## config.mk

```make
export PLATFORM = ihp-sg13g2
export DESIGN_NAME = dsdc_control_flat
export DESIGN_NICKNAME = d
export VERILOG_FILES = /design/src/rtl/dsdc_control_if.sv /design/src/rtl/dsdc_control.sv /design/src/flat_wrapper.sv
export SDC_FILE = /design/constraint.sdc
export NUM_CORES = 1
export LEC_CHECK = 0
export ABC_AREA = 1
export BUFFER_PORTS_ARGS = -buffer_cell sg13g2_buf_2
export CORE_MARGIN = 18
export CORE_UTILIZATION = 50
export CTS_CLUSTER_SIZE = 7
export DETAILED_ROUTE_END_ITERATION = 16
export PLACE_DENSITY = 0.75
export SETUP_SLACK_MARGIN = 0.05
export SLEW_MARGIN = 20
export SYNTH_ARGS = -nofsm -noshare
export SYNTH_HDL_FRONTEND = slang
export SYNTH_SLANG_ARGS = --single-unit
```

## constraint.sdc

```tcl
create_clock -name clk -period 3.5 [get_ports clk]
set_clock_uncertainty 0.2 [all_clocks]
set_input_delay 0.35 -clock clk [delete_from_list [all_inputs] [get_ports clk]]
set_output_delay 0.35 -clock clk [all_outputs]
set_load 0.03 [all_outputs]
```

## src/rtl/dsdc_control_if.sv

```systemverilog
// ---------------------------------------------------------------------------
// dsdc_control_if
//   Handshake bundle between the decrypt/decompress sequencer and its
//   surroundings (upstream source, decryption core, decompression core,
//   downstream sink, and the error/status observer).
//
//   master : environment side. It drives key_config, in_valid, decry_done,
//            decomp_rdy, decomp_done, decomp_last, out_rcvd and clear_err.
//   slave  : controller side. It drives rdy, valid_to_decry, valid_to_decomp,
//            decomp_hold, out_valid, stall, error, error_code, words_in and
//            words_out.
// ---------------------------------------------------------------------------
interface dsdc_control_if #(
  parameter int CNT_W = 16
);
  logic             key_config;
  logic             in_valid;
  logic             rdy;
  logic             valid_to_decry;
  logic             decry_done;
  logic             valid_to_decomp;
  logic             decomp_rdy;
  logic             decomp_done;
  logic             decomp_last;
  logic             decomp_hold;
  logic             out_valid;
  logic             out_rcvd;
  logic             stall;
  logic             error;
  logic [7:0]       error_code;
  logic             clear_err;
  logic [CNT_W-1:0] words_in;
  logic [CNT_W-1:0] words_out;

  modport master (
    output key_config, in_valid, decry_done, decomp_rdy, decomp_done,
           decomp_last, out_rcvd, clear_err,
    input  rdy, valid_to_decry, valid_to_decomp, decomp_hold, out_valid,
           stall, error, error_code, words_in, words_out
  );

  modport slave (
    input  key_config, in_valid, decry_done, decomp_rdy, decomp_done,
           decomp_last, out_rcvd, clear_err,
    output rdy, valid_to_decry, valid_to_decomp, decomp_hold, out_valid,
           stall, error, error_code, words_in, words_out
  );
endinterface

```

## src/rtl/dsdc_control.sv

```systemverilog
// ---------------------------------------------------------------------------
// dsdc_control
//   Sequencer for one encrypted 64-bit word at a time. The word is accepted
//   in IDLE, handed to the decryption core (DECRYPT, watchdog-timed), offered
//   to the decompression core (FEED), and the decompressed output words are
//   delivered downstream one by one (DRAIN) until the word flagged last is
//   taken. Protocol violations park the block in ERR until clear_err.
//
//   Ports
//     clk  : single clock, all state on the rising edge
//     rst  : synchronous, active-high reset
//     bus  : dsdc_control_if.slave handshake/status bundle
//   Parameters
//     TIMEOUT : cycles allowed in DECRYPT before a timeout error
//     CNT_W   : width of the saturating word counters
// ---------------------------------------------------------------------------
module dsdc_control #(
  parameter int TIMEOUT = 64,
  parameter int CNT_W   = 16
) (
  input  logic           clk,
  input  logic           rst,
  dsdc_control_if.slave  bus
);
  localparam int         TMR_W        = $clog2(TIMEOUT + 1);
  localparam logic [7:0] ERR_PROTOCOL = 8'h01;
  localparam logic [7:0] ERR_TIMEOUT  = 8'h02;
  localparam logic [7:0] ERR_OVERRUN  = 8'h03;

  typedef enum logic [2:0] {IDLE, KEYCFG, DECRYPT, FEED, DRAIN, ERR} state_t;

  state_t           state_reg, state_next;
  logic [TMR_W-1:0] timer_reg, timer_next;
  logic             out_valid_reg, out_valid_next;
  logic             last_reg, last_next;          // current output word is the final one
  logic [7:0]       error_code_reg, error_code_next;
  logic [CNT_W-1:0] words_in_reg, words_in_next;
  logic [CNT_W-1:0] words_out_reg, words_out_next;

  logic       accept;
  logic       retire;
  logic       err_hit;
  logic [7:0] err_code;
  logic       error_w;

  assign accept  = (state_reg == IDLE) && bus.in_valid && !bus.key_config;
  assign retire  = out_valid_reg && bus.out_rcvd;
  assign error_w = (state_reg == ERR);

  always_ff @(posedge clk) begin
    if (rst) begin
      state_reg      <= IDLE;
      timer_reg      <= '0;
      out_valid_reg  <= 1'b0;
      last_reg       <= 1'b0;
      error_code_reg <= 8'h00;
      words_in_reg   <= '0;
      words_out_reg  <= '0;
    end else begin
      state_reg      <= state_next;
      timer_reg      <= timer_next;
      out_valid_reg  <= out_valid_next;
      last_reg       <= last_next;
      error_code_reg <= error_code_next;
      words_in_reg   <= words_in_next;
      words_out_reg  <= words_out_next;
    end
  end

  always_comb begin
    state_next      = state_reg;
    timer_next      = timer_reg;
    out_valid_next  = out_valid_reg;
    last_next       = last_reg;
    error_code_next = error_code_reg;
    words_in_next   = words_in_reg;
    words_out_next  = words_out_reg;
    err_hit         = 1'b0;
    err_code        = 8'h00;

    // Counters stick at all-ones instead of wrapping.
    if (accept && (words_in_reg != '1))
      words_in_next = words_in_reg + CNT_W'(1);
    if (retire && (words_out_reg != '1))
      words_out_next = words_out_reg + CNT_W'(1);

    // Error checks are ordered so the lowest code wins when several fire.
    case (state_reg)
      IDLE: begin
        if (accept) begin
          state_next = DECRYPT;
          timer_next = '0;
        end
      end
      KEYCFG: begin
        if (!bus.key_config)
          state_next = IDLE;
      end
      DECRYPT: begin
        if (bus.in_valid) begin
          err_hit  = 1'b1;
          err_code = ERR_PROTOCOL;
        end else if (bus.decry_done) begin
          state_next = FEED;
        end else if (timer_reg == TMR_W'(TIMEOUT - 1)) begin
          // This is the TIMEOUT-th cycle spent here without a result.
          err_hit  = 1'b1;
          err_code = ERR_TIMEOUT;
        end else begin
          timer_next = timer_reg + TMR_W'(1);
        end
      end
      FEED: begin
        if (bus.in_valid) begin
          err_hit  = 1'b1;
          err_code = ERR_PROTOCOL;
        end else if (bus.decomp_rdy) begin
          state_next = DRAIN;
        end
      end
      DRAIN: begin
        if (bus.in_valid) begin
          err_hit  = 1'b1;
          err_code = ERR_PROTOCOL;
        end else if (bus.decomp_done && out_valid_reg && !bus.out_rcvd) begin
          err_hit  = 1'b1;
          err_code = ERR_OVERRUN;
        end else if (bus.decomp_done) begin
          // A new word may replace one being retired in the same cycle.
          out_valid_next = 1'b1;
          last_next      = bus.decomp_last;
        end else if (retire) begin
          out_valid_next = 1'b0;
          if (last_reg) begin
            last_next  = 1'b0;
            state_next = IDLE;
          end
        end
      end
      ERR: begin
        if (bus.clear_err)
          state_next = IDLE;
      end
      default: state_next = IDLE;
    endcase

    // Key configuration pre-empts everything except ERR and drops the
    // in-flight word without raising an error.
    if (bus.key_config && (state_reg != ERR)) begin
      state_next     = KEYCFG;
      out_valid_next = 1'b0;
      last_next      = 1'b0;
    end else if (err_hit) begin
      state_next      = ERR;
      error_code_next = err_code;
      out_valid_next  = 1'b0;
      last_next       = 1'b0;
    end
  end

  assign bus.rdy             = (state_reg == IDLE) && !bus.key_config;
  assign bus.valid_to_decry  = accept;
  assign bus.valid_to_decomp = (state_reg == FEED);
  assign bus.out_valid       = out_valid_reg;
  assign bus.decomp_hold     = out_valid_reg && !bus.out_rcvd;
  assign bus.error           = error_w;
  assign bus.stall           = bus.key_config || error_w;
  assign bus.error_code      = error_code_reg;
  assign bus.words_in        = words_in_reg;
  assign bus.words_out       = words_out_reg;
endmodule

```

## src/flat_wrapper.sv

```systemverilog
// flat-port wrapper written by rule: the top's interface ports become plain ports
module dsdc_control_flat 
#(
  parameter int TIMEOUT = 64,
  parameter int CNT_W   = 16
)
  (clk, rst, bus_key_config, bus_in_valid, bus_decry_done, bus_decomp_rdy, bus_decomp_done, bus_decomp_last, bus_out_rcvd, bus_clear_err, bus_rdy, bus_valid_to_decry, bus_valid_to_decomp, bus_decomp_hold, bus_out_valid, bus_stall, bus_error, bus_error_code, bus_words_in, bus_words_out);
  dsdc_control_if #(.CNT_W(CNT_W)) bus_i ();
  input  logic clk;
  input  logic rst;
  input wire logic [$bits(bus_i.key_config)-1:0] bus_key_config;
  input wire logic [$bits(bus_i.in_valid)-1:0] bus_in_valid;
  input wire logic [$bits(bus_i.decry_done)-1:0] bus_decry_done;
  input wire logic [$bits(bus_i.decomp_rdy)-1:0] bus_decomp_rdy;
  input wire logic [$bits(bus_i.decomp_done)-1:0] bus_decomp_done;
  input wire logic [$bits(bus_i.decomp_last)-1:0] bus_decomp_last;
  input wire logic [$bits(bus_i.out_rcvd)-1:0] bus_out_rcvd;
  input wire logic [$bits(bus_i.clear_err)-1:0] bus_clear_err;
  output wire logic [$bits(bus_i.rdy)-1:0] bus_rdy;
  output wire logic [$bits(bus_i.valid_to_decry)-1:0] bus_valid_to_decry;
  output wire logic [$bits(bus_i.valid_to_decomp)-1:0] bus_valid_to_decomp;
  output wire logic [$bits(bus_i.decomp_hold)-1:0] bus_decomp_hold;
  output wire logic [$bits(bus_i.out_valid)-1:0] bus_out_valid;
  output wire logic [$bits(bus_i.stall)-1:0] bus_stall;
  output wire logic [$bits(bus_i.error)-1:0] bus_error;
  output wire logic [$bits(bus_i.error_code)-1:0] bus_error_code;
  output wire logic [$bits(bus_i.words_in)-1:0] bus_words_in;
  output wire logic [$bits(bus_i.words_out)-1:0] bus_words_out;
  assign bus_i.key_config = bus_key_config;
  assign bus_i.in_valid = bus_in_valid;
  assign bus_i.decry_done = bus_decry_done;
  assign bus_i.decomp_rdy = bus_decomp_rdy;
  assign bus_i.decomp_done = bus_decomp_done;
  assign bus_i.decomp_last = bus_decomp_last;
  assign bus_i.out_rcvd = bus_out_rcvd;
  assign bus_i.clear_err = bus_clear_err;
  assign bus_rdy = bus_i.rdy;
  assign bus_valid_to_decry = bus_i.valid_to_decry;
  assign bus_valid_to_decomp = bus_i.valid_to_decomp;
  assign bus_decomp_hold = bus_i.decomp_hold;
  assign bus_out_valid = bus_i.out_valid;
  assign bus_stall = bus_i.stall;
  assign bus_error = bus_i.error;
  assign bus_error_code = bus_i.error_code;
  assign bus_words_in = bus_i.words_in;
  assign bus_words_out = bus_i.words_out;
  dsdc_control #(.TIMEOUT(TIMEOUT), .CNT_W(CNT_W)) u_core (.clk(clk), .rst(rst), .bus(bus_i));
endmodule
```

# [Word-level counts from Yosys, hierarchy flattened]
# Index checks and enable logic that the tools add are counted.
[totals] reg_bits=52 word_cells=123 inputBits=10
[classes] eq_ne=47 add_sub_neg=3 bitwise_logic=3 mux=37 reduce_logical=24
[op_table] cell="$mux 3" count=13
[op_table] cell="$reduce_and 12->1" count=3
[op_table] cell="$add 16x1->16 const B" count=2
[op_table] cell="$ne 16x16->1 const B" count=2
[op_table] cell="$ne 4x2->1 const B" count=8
[op_table] cell="$mux 7" count=4
[op_table] cell="$ne 3x2->1 const B" count=9
[op_table] cell="$mux 8" count=3
[op_table] cell="$pmux 8 s3" count=1
[op_table] cell="$ne 2x2->1 const B" count=11
[op_table] cell="$pmux 3 s6" count=1
[op_table] cell="$pmux 7 s2" count=1
[op_table] cell="$mux 1" count=11
[op_table] cell="$logic_and 1x1->1" count=10
[op_table] cell="$ne 3x1->1 const B" count=3
[op_table] cell="$ne 4x1->1 const B" count=2
[op_table] cell="$ne 4x3->1 const B" count=2
[op_table] cell="$add 7x1->7 const B" count=1
[op_table] cell="$eq 7x6->1 const B" count=1
[op_table] cell="$eq 3x2->1 const B" count=2
[op_table] cell="$eq 3x3->1 const B" count=2
[op_table] cell="$ne 2x1->1 const B" count=3
[op_table] cell="$reduce_and 5->1" count=1
[op_table] cell="$mux 2" count=2
[op_table] cell="other kinds (12)" count=16

# [Depth between registers and ports, before layout]
# Gate-level depths: netlist of run 1.
[depth] ltp_word=8 ltp_mapped=14 mapped_depth_nobuf=14

# [Least setup slack after synthesis of run 1]
# Ideal clock, no wire load.
[synth_timing] path_type="register -> register" startpoint="reg u_core.words_out_reg[1] (netlist: u_core.bus.words_out[1])" endpoint="reg u_core.words_out_reg[10] (netlist: u_core.bus.words_out[10])" setup_ps=125 n_path_buf=1 period_less_slack_ps=1918 stages_incl_launch_ff=12 setup_slack_ps=1582 required_ps=3175 arrival_time_ps=1593 cell_sequence="dfrbpq_1 -> nand2_2 -> nor3_2 -> nand4_1 -> nor3_2 -> nand3_1 -> nor3_2 -> nand3_1 -> nand2_2 -> buf_8 -> nand2_2 -> a21oi_2"
[synth_between] elab_chain_len=2 word_cells_on_any_way=3 cone_classes="add/sub: 1; eq/ne: 1; reduce/logical: 1"
[synth_rtl] element="from (decl)" line_no="dsdc_control.sv:38" rtl="logic [CNT_W-1:0] words_out_reg, words_out_next;"
[synth_rtl] element="from (signal assigned)" line_no="dsdc_control.sv:66" rtl="words_out_reg <= words_out_next;"
[synth_rtl] element="branches (longest 2 deep; another with $add 16x1->16)"
# Parallel ways; which one is timed is not known.
# A chain may end at the register's enable or synchronous reset.

# [Worst setup path in the final report of run 1]
[layout_timing] startpoint="reg u_core.words_out_reg[1] (netlist: u_core.bus.words_out[1])" endpoint="reg u_core.words_out_reg[3] (netlist: u_core.bus.words_out[3])"
# Same word-level chain as after synthesis.

==> results of run 1 <==
routing by layer:
layer   wire length, um  vias to the layer above  GRT usage (%)  share of wire (%)
Metal1                -                     1291              -                  -
Metal4               98                        0              0                1.2
Metal5                0                        -              0                  0
Metal2             4462                      988          16.83                 53
Metal3             3791                       18          10.69                 45
cell type report:
class | instances | area (sq um)
inverters | 37 | 203.2
flip-flops and latches | 46 | 2253
clock inverters | 2 | 10.89
tie cells | 52 | 377.4
fillers | 513 | 3529
repair buffers | 58 | 511.7
clock buffers | 9 | 130.6
multi-input cells | 245 | 2146
cells by family (layout without fill, tap and decap cells):
logic type / after synthesis / in the layout / share of synthesized area, %
AO/OA/AOI/OAI: 39 / 39 / 7.913
XOR/XNOR: 9 / 9 / 2.752
buffers and inverters: 51 / 106 / 6.995
flip-flops: 46 / 46 / 47.48
other: 2 / 52 / 0.3058
AND/OR/NAND/NOR: 197 / 197 / 34.56
path summary, 6_finish.rpt:
check	cells past startpoint	startpoint	slack, ns	endpoint
worst max-delay path	12	u_core.bus.words_out[1]	1.22	u_core.bus.words_out[3]
worst min-delay path	1	u_core.timer_reg[6]	0.09	u_core.timer_reg[6]
worst max register to register	12	u_core.bus.words_out[1]	1.22	u_core.bus.words_out[3]
worst min register to register	1	u_core.timer_reg[6]	0.09	u_core.timer_reg[6]
per-stage QoR:
step                hold WS (ns)  instance area, sq um  instances
detailed placement       0.08276                  5492        438
global route             0.07821                  5634        449
floorplan                0.06421                  5109        394
CTS                      0.08419                  5634        449
global placement         0.07770                  5492        438
finish                   0.09225                  5634        449
critical path, delay by kind of cell (launching register included):
family | cells | cell delay, ns
buffers and inverters | 1 | 0.20
DFF | 1 | 0.22
and+or+nand+nor | 11 | 1.54
power by group:
group	internal [uW]	switching, uW
logic	16.5	42.2
registers	714	2.39
clock network	96.4	117
cell usage in the layout, fill, tap and decap left out, types with 3 or more instances in the layout:
cell type   n
nand3_1    26
nor3_2      3
tielo       6
nor2b_1    17
nand2b_1    7
a21oi_2     4
buf_2      50
buf_4       9
inv_1      38
xnor2_1     9
buf_1       8
nand2_1    52
tiehi      46
nand2_2     8
nand4_1     3
nor3_1     22
o21ai_1    12
dfrbpq_1   46
a21oi_1    23
nor2_1     56
==> metrics.md, run 1 <==
| Metric | Value |
|---|---|
| Synth top area cells | `dfrbpq_1 (47%), nor2_1 (8.6%), nand2_1 (8.0%), nand3_1 (5.0%), a21oi_1 (4.4%)` |
| Layout Area Growth over Synthesis | `18.69%` |
| Layout Utilization | `61.49%` |
| Initial antenna violation count | `0` |
| Post-CTS sizing | `0` |
| Worst path max stage delay | `about 0.27 ns` |
| Worst path cell trace | `nand2_2, nor3_2, nand4_1, nor3_2, nand3_1, nor3_2, nand3_1, nand2_2, buf_1, nand2_1, nand2_1, nor2_1` |
| Largest area contributor in the netlist | `dfrbpq_1` |
| Postcts setup bufs | `0` |
| DR iter-0 viols | `131` |
| Ys Warns | `1` |
| CP Capture Type | `flip-flop` |
| Endpoints failing setup | `0` |
| Synth top cells by count | `nor2_1 (56), nand2_1 (52), dfrbpq_1 (46)` |
| Seq cells post-synth | `between 40 and 50` |
| CP arrival | `between 2 and 2.5 ns` |
| Antenna viol nets, final | `0` |
| Worst setup SP type | `flip-flop` |
| Vias in the first global route | `~2,300` |
| Register area share after synthesis | `47.48%` |
| Number of remaining DRC errors | `0` |
| Syn avg cell area | `between 10 and 15 sq um` |
| # rows | `25` |
| Global route overflow | `0` |
| Skew-Pair Late Insertion Delay | `0.23 ns` |
| WL final | `8.353 mm` |
| Max stage delay cell, worst path | `nand3_1` |
| Fin nets | `approximately 460` |
| Post-Syn Instances | `between 300 and 400` |
| Tapcells inserted | `0` |
| Tcrit/Tclk final | `between 60% and 70%` |
| Clk slew on worst S/H paths | `~0.05 ns` |
| Unrepaired setup endpoints after global routing | `false` |
| Post-synth cell types | `24` |
| DPL Wire Length | `~6.6 mm` |
| Peak ir drop on the vdd network | `0.001353 V` |
| Worst slew margin | `about nine tenths` |
| Post-synth top area share | `a little under half` |
| Final Hold Viols | `0` |
| Via count of the routed design | `~2,300` |
| CTS Buf Count | `9` |
| Hold-fix buffers, CTS | `0` |
| Place WS | `~1.2 ns` |
| Clock buffer depth | `2` |
| Die footprint | `approximately 0.018 sq mm` |
| CTS tree | `done` |
| PwrDens | `around 180 mW/mm^2` |
| Initial cell density of the core | `51.80%` |
| Share of layout cells above drive strength 1 | `around 17%` |
| Worst Hold Class | `reg2reg` |
| Fin Setup TNS | `0 ns` |
| Total power | `slightly below 1000 uW` |
| DR WL/cell | `about 19 um` |
| Tightest Pin Transition | `roughly 0.26 ns` |
| Final Worst Setup Slack | `approximately 1.2 ns` |
| F_max | `0.4395 GHz` |
| Mapped Area | `0.004746 sq mm` |
| Top_reg_cell synth | `dfrbpq_1` |
| Critical path class | `reg2reg` |
| Vias per cell | `about 5` |
| Worst EP required | `roughly 3.4 ns` |
| DRT Pass-1 Iters | `4` |
| Fin crit period | `~2.3 ns` |
| Die height | `133.4 um` |
| GRT Util Overall | `under 10%` |
| Root buffer cell | `buf_4` |
| Pins over their fanout limit | `0` |
| Max FO, Critical Path | `8` |
| Max-slew violation count | `0` |
| Core area | `0.009163 sq mm` |
| Wire length of the first global-routing pass | `roughly 13 mm` |
| Clk sinks | `between 40 and 50` |
| IO Pins | `between 50 and 60` |
| Lkg Pwr | `about 0.24 uW` |
| IO buf count | `50` |
| Maxcap violations | `0` |
| Count leader, synth | `nor2_1` |
| GP Congestion | `roughly 0.49` |
| Run status | `finished clean` |
| Cell mode on critical path | `nor3_2` |
| Die width | `133.4 um` |
| Largest net degree at the start of global routing | `9` |
| # H-tree levels | `3` |
| Ant. Diodes | `0` |
(Power assumes the default switching activity.)
==> inputs of run 2 (changes only) <==
Settings changed: ABC_AREA 1 to 0, PLACE_DENSITY 0.75 to 0.78.
Clock period 3.5 ns to 1.9 ns, I/O delays scaled along.
==> run 2 against run 1 <==
  * Power grew 91%
  * Non-clock buffer count grew 10
  * Global-route usage grew 0.30 points
  * Routed wire length grew 5.4%
  * Synthesized cell count shrank 6.7%
  * Hold slack lost 0.042 ns
  * Sequential cell count is the same
  * Cell count shrank 4.2%
  * Sequential power grew 86%
  * Via count grew 3.0%
  * Setup slack lost 0.97 ns
  * Register-to-register slack lost 0.97 ns
  * Critical path type unchanged
  * Largest power group unchanged
==> metrics.md, run 2 <==
| Metric | Value |
|---|---|
| GRT Util Overall | `6.993% (was 6.692%)` |
| Worst R2R Path Depth | `6 (was 12)` |
| Multi-input gate area | `0.002408 sq mm (was 0.002146 sq mm)` |
| Clk slew on worst S/H paths | `0.05 ns (about the same)` |
| CP Capture Type | `flip-flop (unchanged)` |
| Vias in the first global route | `2,360 (was 2,312)` |
| Die footprint | `0.01833 sq mm (was 0.01780 sq mm)` |
| Synth top area cells | `dfrbpq_1 (46%), nor2_1 (6.0%), nor3_1 (4.6%), xnor2_1 (4.1%), a21oi_1 (3.7%) (was dfrbpq_1 (47%), nor2_1 (8.6%), nand2_1 (8.0%), nand3_1 (5.0%), a21oi_1 (4.4%))` |
| WHS Path Cells | `4 (was 1)` |
| CP arrival | `1.56 ns (was 2.19 ns)` |
| Ant. Diodes | `0 (unchanged)` |
| DPL Wire Length | `6.999 mm (was 6.649 mm)` |
| Global route overflow | `0 (unchanged)` |
| Clk sinks | `46 (unchanged)` |
| Lkg Pwr | `0.2583 uW (was 0.2392 uW)` |
| CTS tree | `done (unchanged)` |
| Tcrit/Tclk final | `86.54% (was 65.00%)` |
| Post-synth top area share | `45.61% (was 47.48%)` |
| Largest area contributor in the netlist | `dfrbpq_1 (unchanged)` |
| Fin nets | `440 (was 459)` |
| # rows | `26 (was 25)` |
| FILL cells | `547 (was 513)` |
| Leading cell types in the layout, fill and taps excluded | `buf_2 (51), dfrbpq_1 (46), tiehi (46), nor2_1 (41), nor3_1 (25) (was nor2_1 (56), nand2_1 (52), buf_2 (50), dfrbpq_1 (46), tiehi (46))` |
| Worst slew margin | `87.67% (was 89.52%)` |
| Initial cell density of the core | `50.84% (was 51.80%)` |
| Leading cell type in the layout, fill and taps excluded | `buf_2 (was nor2_1)` |
| DR WL/cell | `20.48 um (was 18.60 um)` |
| Post-Syn Instances | `321 (was 344)` |
| WHS | `0.05030 ns (was 0.09225 ns)` |
| F_max | `0.6082 GHz (was 0.4395 GHz)` |
| # H-tree levels | `3 (unchanged)` |
| Tapcells inserted | `0 (unchanged)` |
| Total power | `1892 uW (was 988.9 uW)` |
| Count leader, synth | `dfrbpq_1 (was nor2_1)` |
| Worst Hold Class | `in2reg (was reg2reg)` |
| Postcts setup bufs | `0 (unchanged)` |
| Fin Setup TNS | `0 ns (unchanged)` |
| WL final | `8.805 mm (was 8.353 mm)` |
| CTS Buf Count | `9 (unchanged)` |
| Layout Area Growth over Synthesis | `18.91% (was 18.69%)` |
| Unrepaired setup endpoints after global routing | `false (unchanged)` |
| Post-synth cell types | `35 (was 24)` |
| Vias per cell | `5.502 (was 5.116)` |
| Maxcap violations | `0 (unchanged)` |
| Run status | `finished clean (unchanged)` |
| Die height | `135.4 um (was 133.4 um)` |
| Initial antenna violation count | `0 (unchanged)` |
| Via count of the routed design | `2,366 (was 2,297)` |
| Number of remaining DRC errors | `0 (unchanged)` |
| Skew-Pair Late Insertion Delay | `0.23 ns (about the same)` |
| Register area share after synthesis | `45.61% (was 47.48%)` |
| Design area | `0.005875 sq mm (was 0.005634 sq mm)` |
| Root buffer cell | `buf_4 (unchanged)` |
| Top_reg_cell synth | `dfrbpq_1 (unchanged)` |
| Largest net degree at the start of global routing | `9 (unchanged)` |
| PwrDens | `322.1 mW/mm^2 (was 175.5 mW/mm^2)` |
| Fin crit period | `1.644 ns (was 2.275 ns)` |
| Die width | `135.4 um (was 133.4 um)` |
| Endpoints failing setup | `0 (unchanged)` |
| Synth top cells by count | `dfrbpq_1 (46), nor2_1 (41), nor3_1 (25) (was nor2_1 (56), nand2_1 (52), dfrbpq_1 (46))` |
| Layout Utilization | `60.46% (was 61.49%)` |
| Mapped Area | `0.004941 sq mm (was 0.004746 sq mm)` |
| Clock buffer depth | `2 (unchanged)` |
| Seq. cell area | `0.002253 sq mm (unchanged)` |
| GP Congestion | `0.5412 (was 0.4890)` |
| DR iter-0 viols | `164 (was 131)` |
| Peak ir drop on the vdd network | `0.003593 V (was 0.001353 V)` |
| IO buf count | `50 (unchanged)` |
| Antenna viol nets, final | `0 (unchanged)` |
| Reg2reg setup slack | `0.26 ns (was 1.22 ns)` |
| Tightest Pin Transition | `0.3091 ns (was 0.2628 ns)` |
| Core area | `0.009718 sq mm (was 0.009163 sq mm)` |
| IO Pins | `57 (unchanged)` |
| Max-slew violation count | `0 (unchanged)` |
| Seq cells post-synth | `46 (unchanged)` |
| Share of layout cells above drive strength 1 | `16.98% (was 16.70%)` |
| Wire length of the first global-routing pass | `14.37 mm (was 13.33 mm)` |
| Worst EP required | `1.81 ns (was 3.41 ns)` |
| Pins over their fanout limit | `0 (unchanged)` |
| Max FO, Critical Path | `7 (was 8)` |
| Final Hold Viols | `0 (unchanged)` |
| Critical path class | `reg2reg (unchanged)` |
| Syn avg cell area | `15.39 sq um (was 13.80 sq um)` |
| Dpl cell area | `0.005685 sq mm (was 0.005492 sq mm)` |
| DRT Pass-1 Iters | `4 (unchanged)` |
| Worst setup SP type | `flip-flop (unchanged)` |
| Ys Warns | `1 (unchanged)` |
==> run 2: cell type report <==
type | count | share of cell area, %
Sequential cell | 46 | 38.36
Timing Repair Buffer | 68 | 10.44
Clock inverter | 2 | 0.1853
Tie cell | 52 | 6.424
Inverter | 15 | 1.390
Clock buffer | 9 | 2.224
Multi-Input combinational cell | 238 | 40.98
==> run 2: worst paths after layout <==
path	to	startpoint
worst max-delay path	u_core.bus.words_in[10]	u_core.state_reg[1]
worst min-delay path	u_core.state_reg[0]	bus_decomp_rdy
worst max register to register	u_core.bus.words_in[10]	u_core.state_reg[1]
worst min register to register	u_core.timer_reg[6]	u_core.timer_reg[6]
==> run 2: logic make-up (layout without fill, tap and decap cells) <==
kind of cell / after synthesis / after routing / share of synthesized area (%)
AND/OR/NAND/NOR: 170 / 170 / 32.13
AO/OA/AOI/OAI: 46 / 46 / 9.547
flip-flops: 46 / 46 / 45.61
buffers and inverters: 35 / 94 / 5.362
XOR/XNOR: 14 / 14 / 4.113
multiplexers: 8 / 8 / 2.938
other: 2 / 52 / 0.2938
==> run 2: timing repair <==
action / in CTS / in global routing
endpoints found under the setup margin: 0 / 0
endpoints found under the hold margin: 7 / 0
gates resized for setup: 0 / 0
hold buffers: 3 / 0
==> run 2: per-stage QoR <==
| step | std cells | setup slack, ns |
|---|---|---|
| detailed placement | 416 | 0.2661 |
| floorplan | 371 | 0.3395 |
| CTS | 430 | 0.2562 |
| finish | 430 | 0.2557 |
| global route | 430 | 0.1051 |
| global placement | 416 | 0.3073 |
==> run 2: where the power goes <==
group / internal, uW / switching (uW)
sequential: 1320 / 11.5
clock: 177 / 211
combinational: 60.1 / 111
total: 1560 / 334
==> run 2: worst max-delay path, stage by stage, from the launching register on <==
cell and delay [ns]:
dfrbpq_1 0.24, nor4_2 0.22, nand4_1 0.25, buf_1 0.19
nor4_1 0.22, xnor2_1 0.14, nor2_1 0.06
==> run 2: metal layers <==
metal | GRT usage (%) | wire (um)
Metal4 | 0 | 298
Metal2 | 18.67 | 4692
Metal5 | 0 | 0
Metal3 | 10.32 | 3814
==> inputs of run 3 (changes only) <==
Settings changed: PLACE_DENSITY 0.78 to 0.77.
==> run 3 against run 2 <==
  * Clock power is essentially flat
  * Sequential share of layout area is 0.12 points higher
  * Power is 0.19% lower
  * Setup slack worse by 0.039 ns
  * Fmax decreased by 2.3%
  * Register-to-register slack lost 0.04 ns
  * Non-clock buffer count down 1
  * Sequential power is essentially flat
  * Critical path type unchanged
  * Largest cell class unchanged
  * Highest routed layer unchanged
==> metrics.md, run 3 (same netlist as run 2, synthesis figures left out) <==
| Metric | Value |
|---|---|
| Vias in the first global route | `2,422 (was 2,360)` |
| IO Pins | `57 (unchanged)` |
| Fin crit period | `1.683 ns (was 1.644 ns)` |
| # rows | `26 (unchanged)` |
| Final Non-Filler Cells | `429 (was 430)` |
| WL final | `8.723 mm (was 8.805 mm)` |
| Initial cell density of the core | `50.84% (unchanged)` |
| Largest net degree at the start of global routing | `9 (unchanged)` |
| Die height | `135.4 um (unchanged)` |
| Layout Area Growth over Synthesis | `18.55% (was 18.91%)` |
| Total power | `1889 uW (was 1892 uW)` |
| Share of layout cells above drive strength 1 | `16.78% (was 16.98%)` |
| Global route overflow | `0 (unchanged)` |
| Unrepaired setup endpoints after global routing | `false (unchanged)` |
| Clk sinks | `46 (unchanged)` |
| Worst setup SP type | `flip-flop (unchanged)` |
| Lkg Pwr | `0.2558 uW (was 0.2583 uW)` |
| Place WS | `0.2205 ns (was 0.2661 ns)` |
| Endpoints failing setup | `0 (unchanged)` |
| Die width | `135.4 um (unchanged)` |
| DRT Pass-1 Iters | `4 (unchanged)` |
| Worst slew margin | `87.15% (was 87.67%)` |
| CTS Buf Count | `9 (unchanged)` |
| Reg2reg setup slack | `0.22 ns (was 0.26 ns)` |
| Worst EP required | `1.81 ns (about the same)` |
| WL Metal4 | `186 um (was 298 um)` |
| Leading cell type in the layout, fill and taps excluded | `buf_2 (unchanged)` |
| Worst Hold Class | `in2reg (unchanged)` |
| Final Hold Viols | `0 (unchanged)` |
| Ant. Diodes | `0 (unchanged)` |
| Tapcells inserted | `0 (unchanged)` |
| Core area | `0.009718 sq mm (unchanged)` |
| # H-tree levels | `3 (unchanged)` |
| CP arrival | `1.59 ns (was 1.56 ns)` |
| IO buf count | `50 (unchanged)` |
| Initial antenna violation count | `0 (unchanged)` |
| Wire length of the first global-routing pass | `14.31 mm (was 14.37 mm)` |
| Antenna viol nets, final | `0 (unchanged)` |
| F_max | `0.5942 GHz (was 0.6082 GHz)` |
| CP Capture Type | `flip-flop (unchanged)` |
| Root buffer cell | `buf_4 (unchanged)` |
| Tightest Pin Transition | `0.3223 ns (was 0.3091 ns)` |
| Post-CTS sizing | `0 (unchanged)` |
| Peak ir drop on the vdd network | `0.003823 V (was 0.003593 V)` |
| Tcrit/Tclk final | `88.57% (was 86.54%)` |
| Pins over their fanout limit | `0 (unchanged)` |
| Vias per cell | `5.515 (was 5.502)` |
| Metal2 Wirelength | `4.770 mm (was 4.692 mm)` |
| Via count of the routed design | `2,366 (unchanged)` |
| Final Worst Setup Slack | `0.2171 ns (was 0.2557 ns)` |
| Leading cell types in the layout, fill and taps excluded | `buf_2 (50), dfrbpq_1 (46), tiehi (46), nor2_1 (41), nor3_1 (25) (was buf_2 (51), dfrbpq_1 (46), tiehi (46), nor2_1 (41), nor3_1 (25))` |
| Max-slew violation count | `0 (unchanged)` |
| CTS tree | `done (unchanged)` |
| Clock buffer depth | `2 (unchanged)` |
| Fin Setup TNS | `0 ns (unchanged)` |
| GP Congestion | `0.5414 (was 0.5412)` |
| DR WL/cell | `20.33 um (was 20.48 um)` |
| Run status | `finished clean (unchanged)` |
| WHS | `0.04299 ns (was 0.05030 ns)` |
| Max FO, Critical Path | `8 (was 7)` |
| Critical path class | `reg2reg (unchanged)` |
| GRT Util Overall | `6.942% (was 6.993%)` |
| Fin nets | `439 (was 440)` |
| DPL Wire Length | `6.885 mm (was 6.999 mm)` |
| Maxcap violations | `0 (unchanged)` |
| Placed cells | `416 (unchanged)` |
| Uppermost routed layer | `Metal4 (unchanged)` |
| Clk slew on worst S/H paths | `0.05 ns (about the same)` |
| PwrDens | `322.5 mW/mm^2 (was 322.1 mW/mm^2)` |
| FILL cells | `568 (was 547)` |
| Skew-Pair Late Insertion Delay | `0.23 ns (about the same)` |
| Die footprint | `0.01833 sq mm (unchanged)` |
| Routed Metal3 length | `3.767 mm (was 3.814 mm)` |
| Number of remaining DRC errors | `0 (unchanged)` |
| DR iter-0 viols | `136 (was 164)` |
==> run 3: where the power goes <==
group | switching [uW] | internal, uW
clock | 208 | 177
sequential | 11.4 | 1320
combinational | 112 | 58.8
total | 331 | 1560
==> run 3: what timing repair did <==
action                                  CTS  global route
endpoints found under the setup margin    0             2
endpoints found under the hold margin     2             0
setup buffers                             0             0
hold buffers                              2             0
==> run 3: critical path, stage by stage (launching register included) <==
cell and delay (ns):
dfrbpq_1 0.25, nor4_2 0.21, nand4_1 0.33, buf_1 0.20, nor4_1 0.19, xnor2_1 0.13
nor2_1 0.05
==> run 3: worst paths after layout <==
check / cells after the start / endpoint / startpoint
worst min-delay path: 3 / u_core.bus.words_in[9] / rst
worst max-delay path: 6 / u_core.bus.words_in[10] / u_core.state_reg[0]
worst max register to register: 6 / u_core.bus.words_in[10] / u_core.state_reg[0]
worst min register to register: 2 / u_core.bus.words_out[0] / u_core.bus.words_out[0]
==> run 3: per-layer routing <==
layer	GRT usage (%)	up-vias
Metal1	-	1294
Metal3	10.14	34
Metal2	18.67	1038
Metal5	0	-
Metal4	0	0
==> run 3: final cells by class <==
| class | instances | area [sq um] | share of cell area (%) |
|---|---|---|---|
| tie cells | 52 | 377.4 | 6.444 |
| multi-input cells | 238 | 2408 | 41.11 |
| flip-flops and latches | 46 | 2253 | 38.48 |
| repair buffers | 67 | 595.1 | 10.16 |
| clock inverters | 2 | 10.89 | 0.1859 |
| clock buffers | 9 | 130.6 | 2.230 |
| inverters | 15 | 81.65 | 1.394 |
==> run 3: metrics by stage <==
stage / util [%] / instance area (sq um)
after floorplan: - / 5303
after global placement: 58.48 / 5683
after detailed placement: 58.48 / 5683
after CTS: 60.27 / 5857
after global routing: 60.27 / 5857
final: 60.27 / 5857
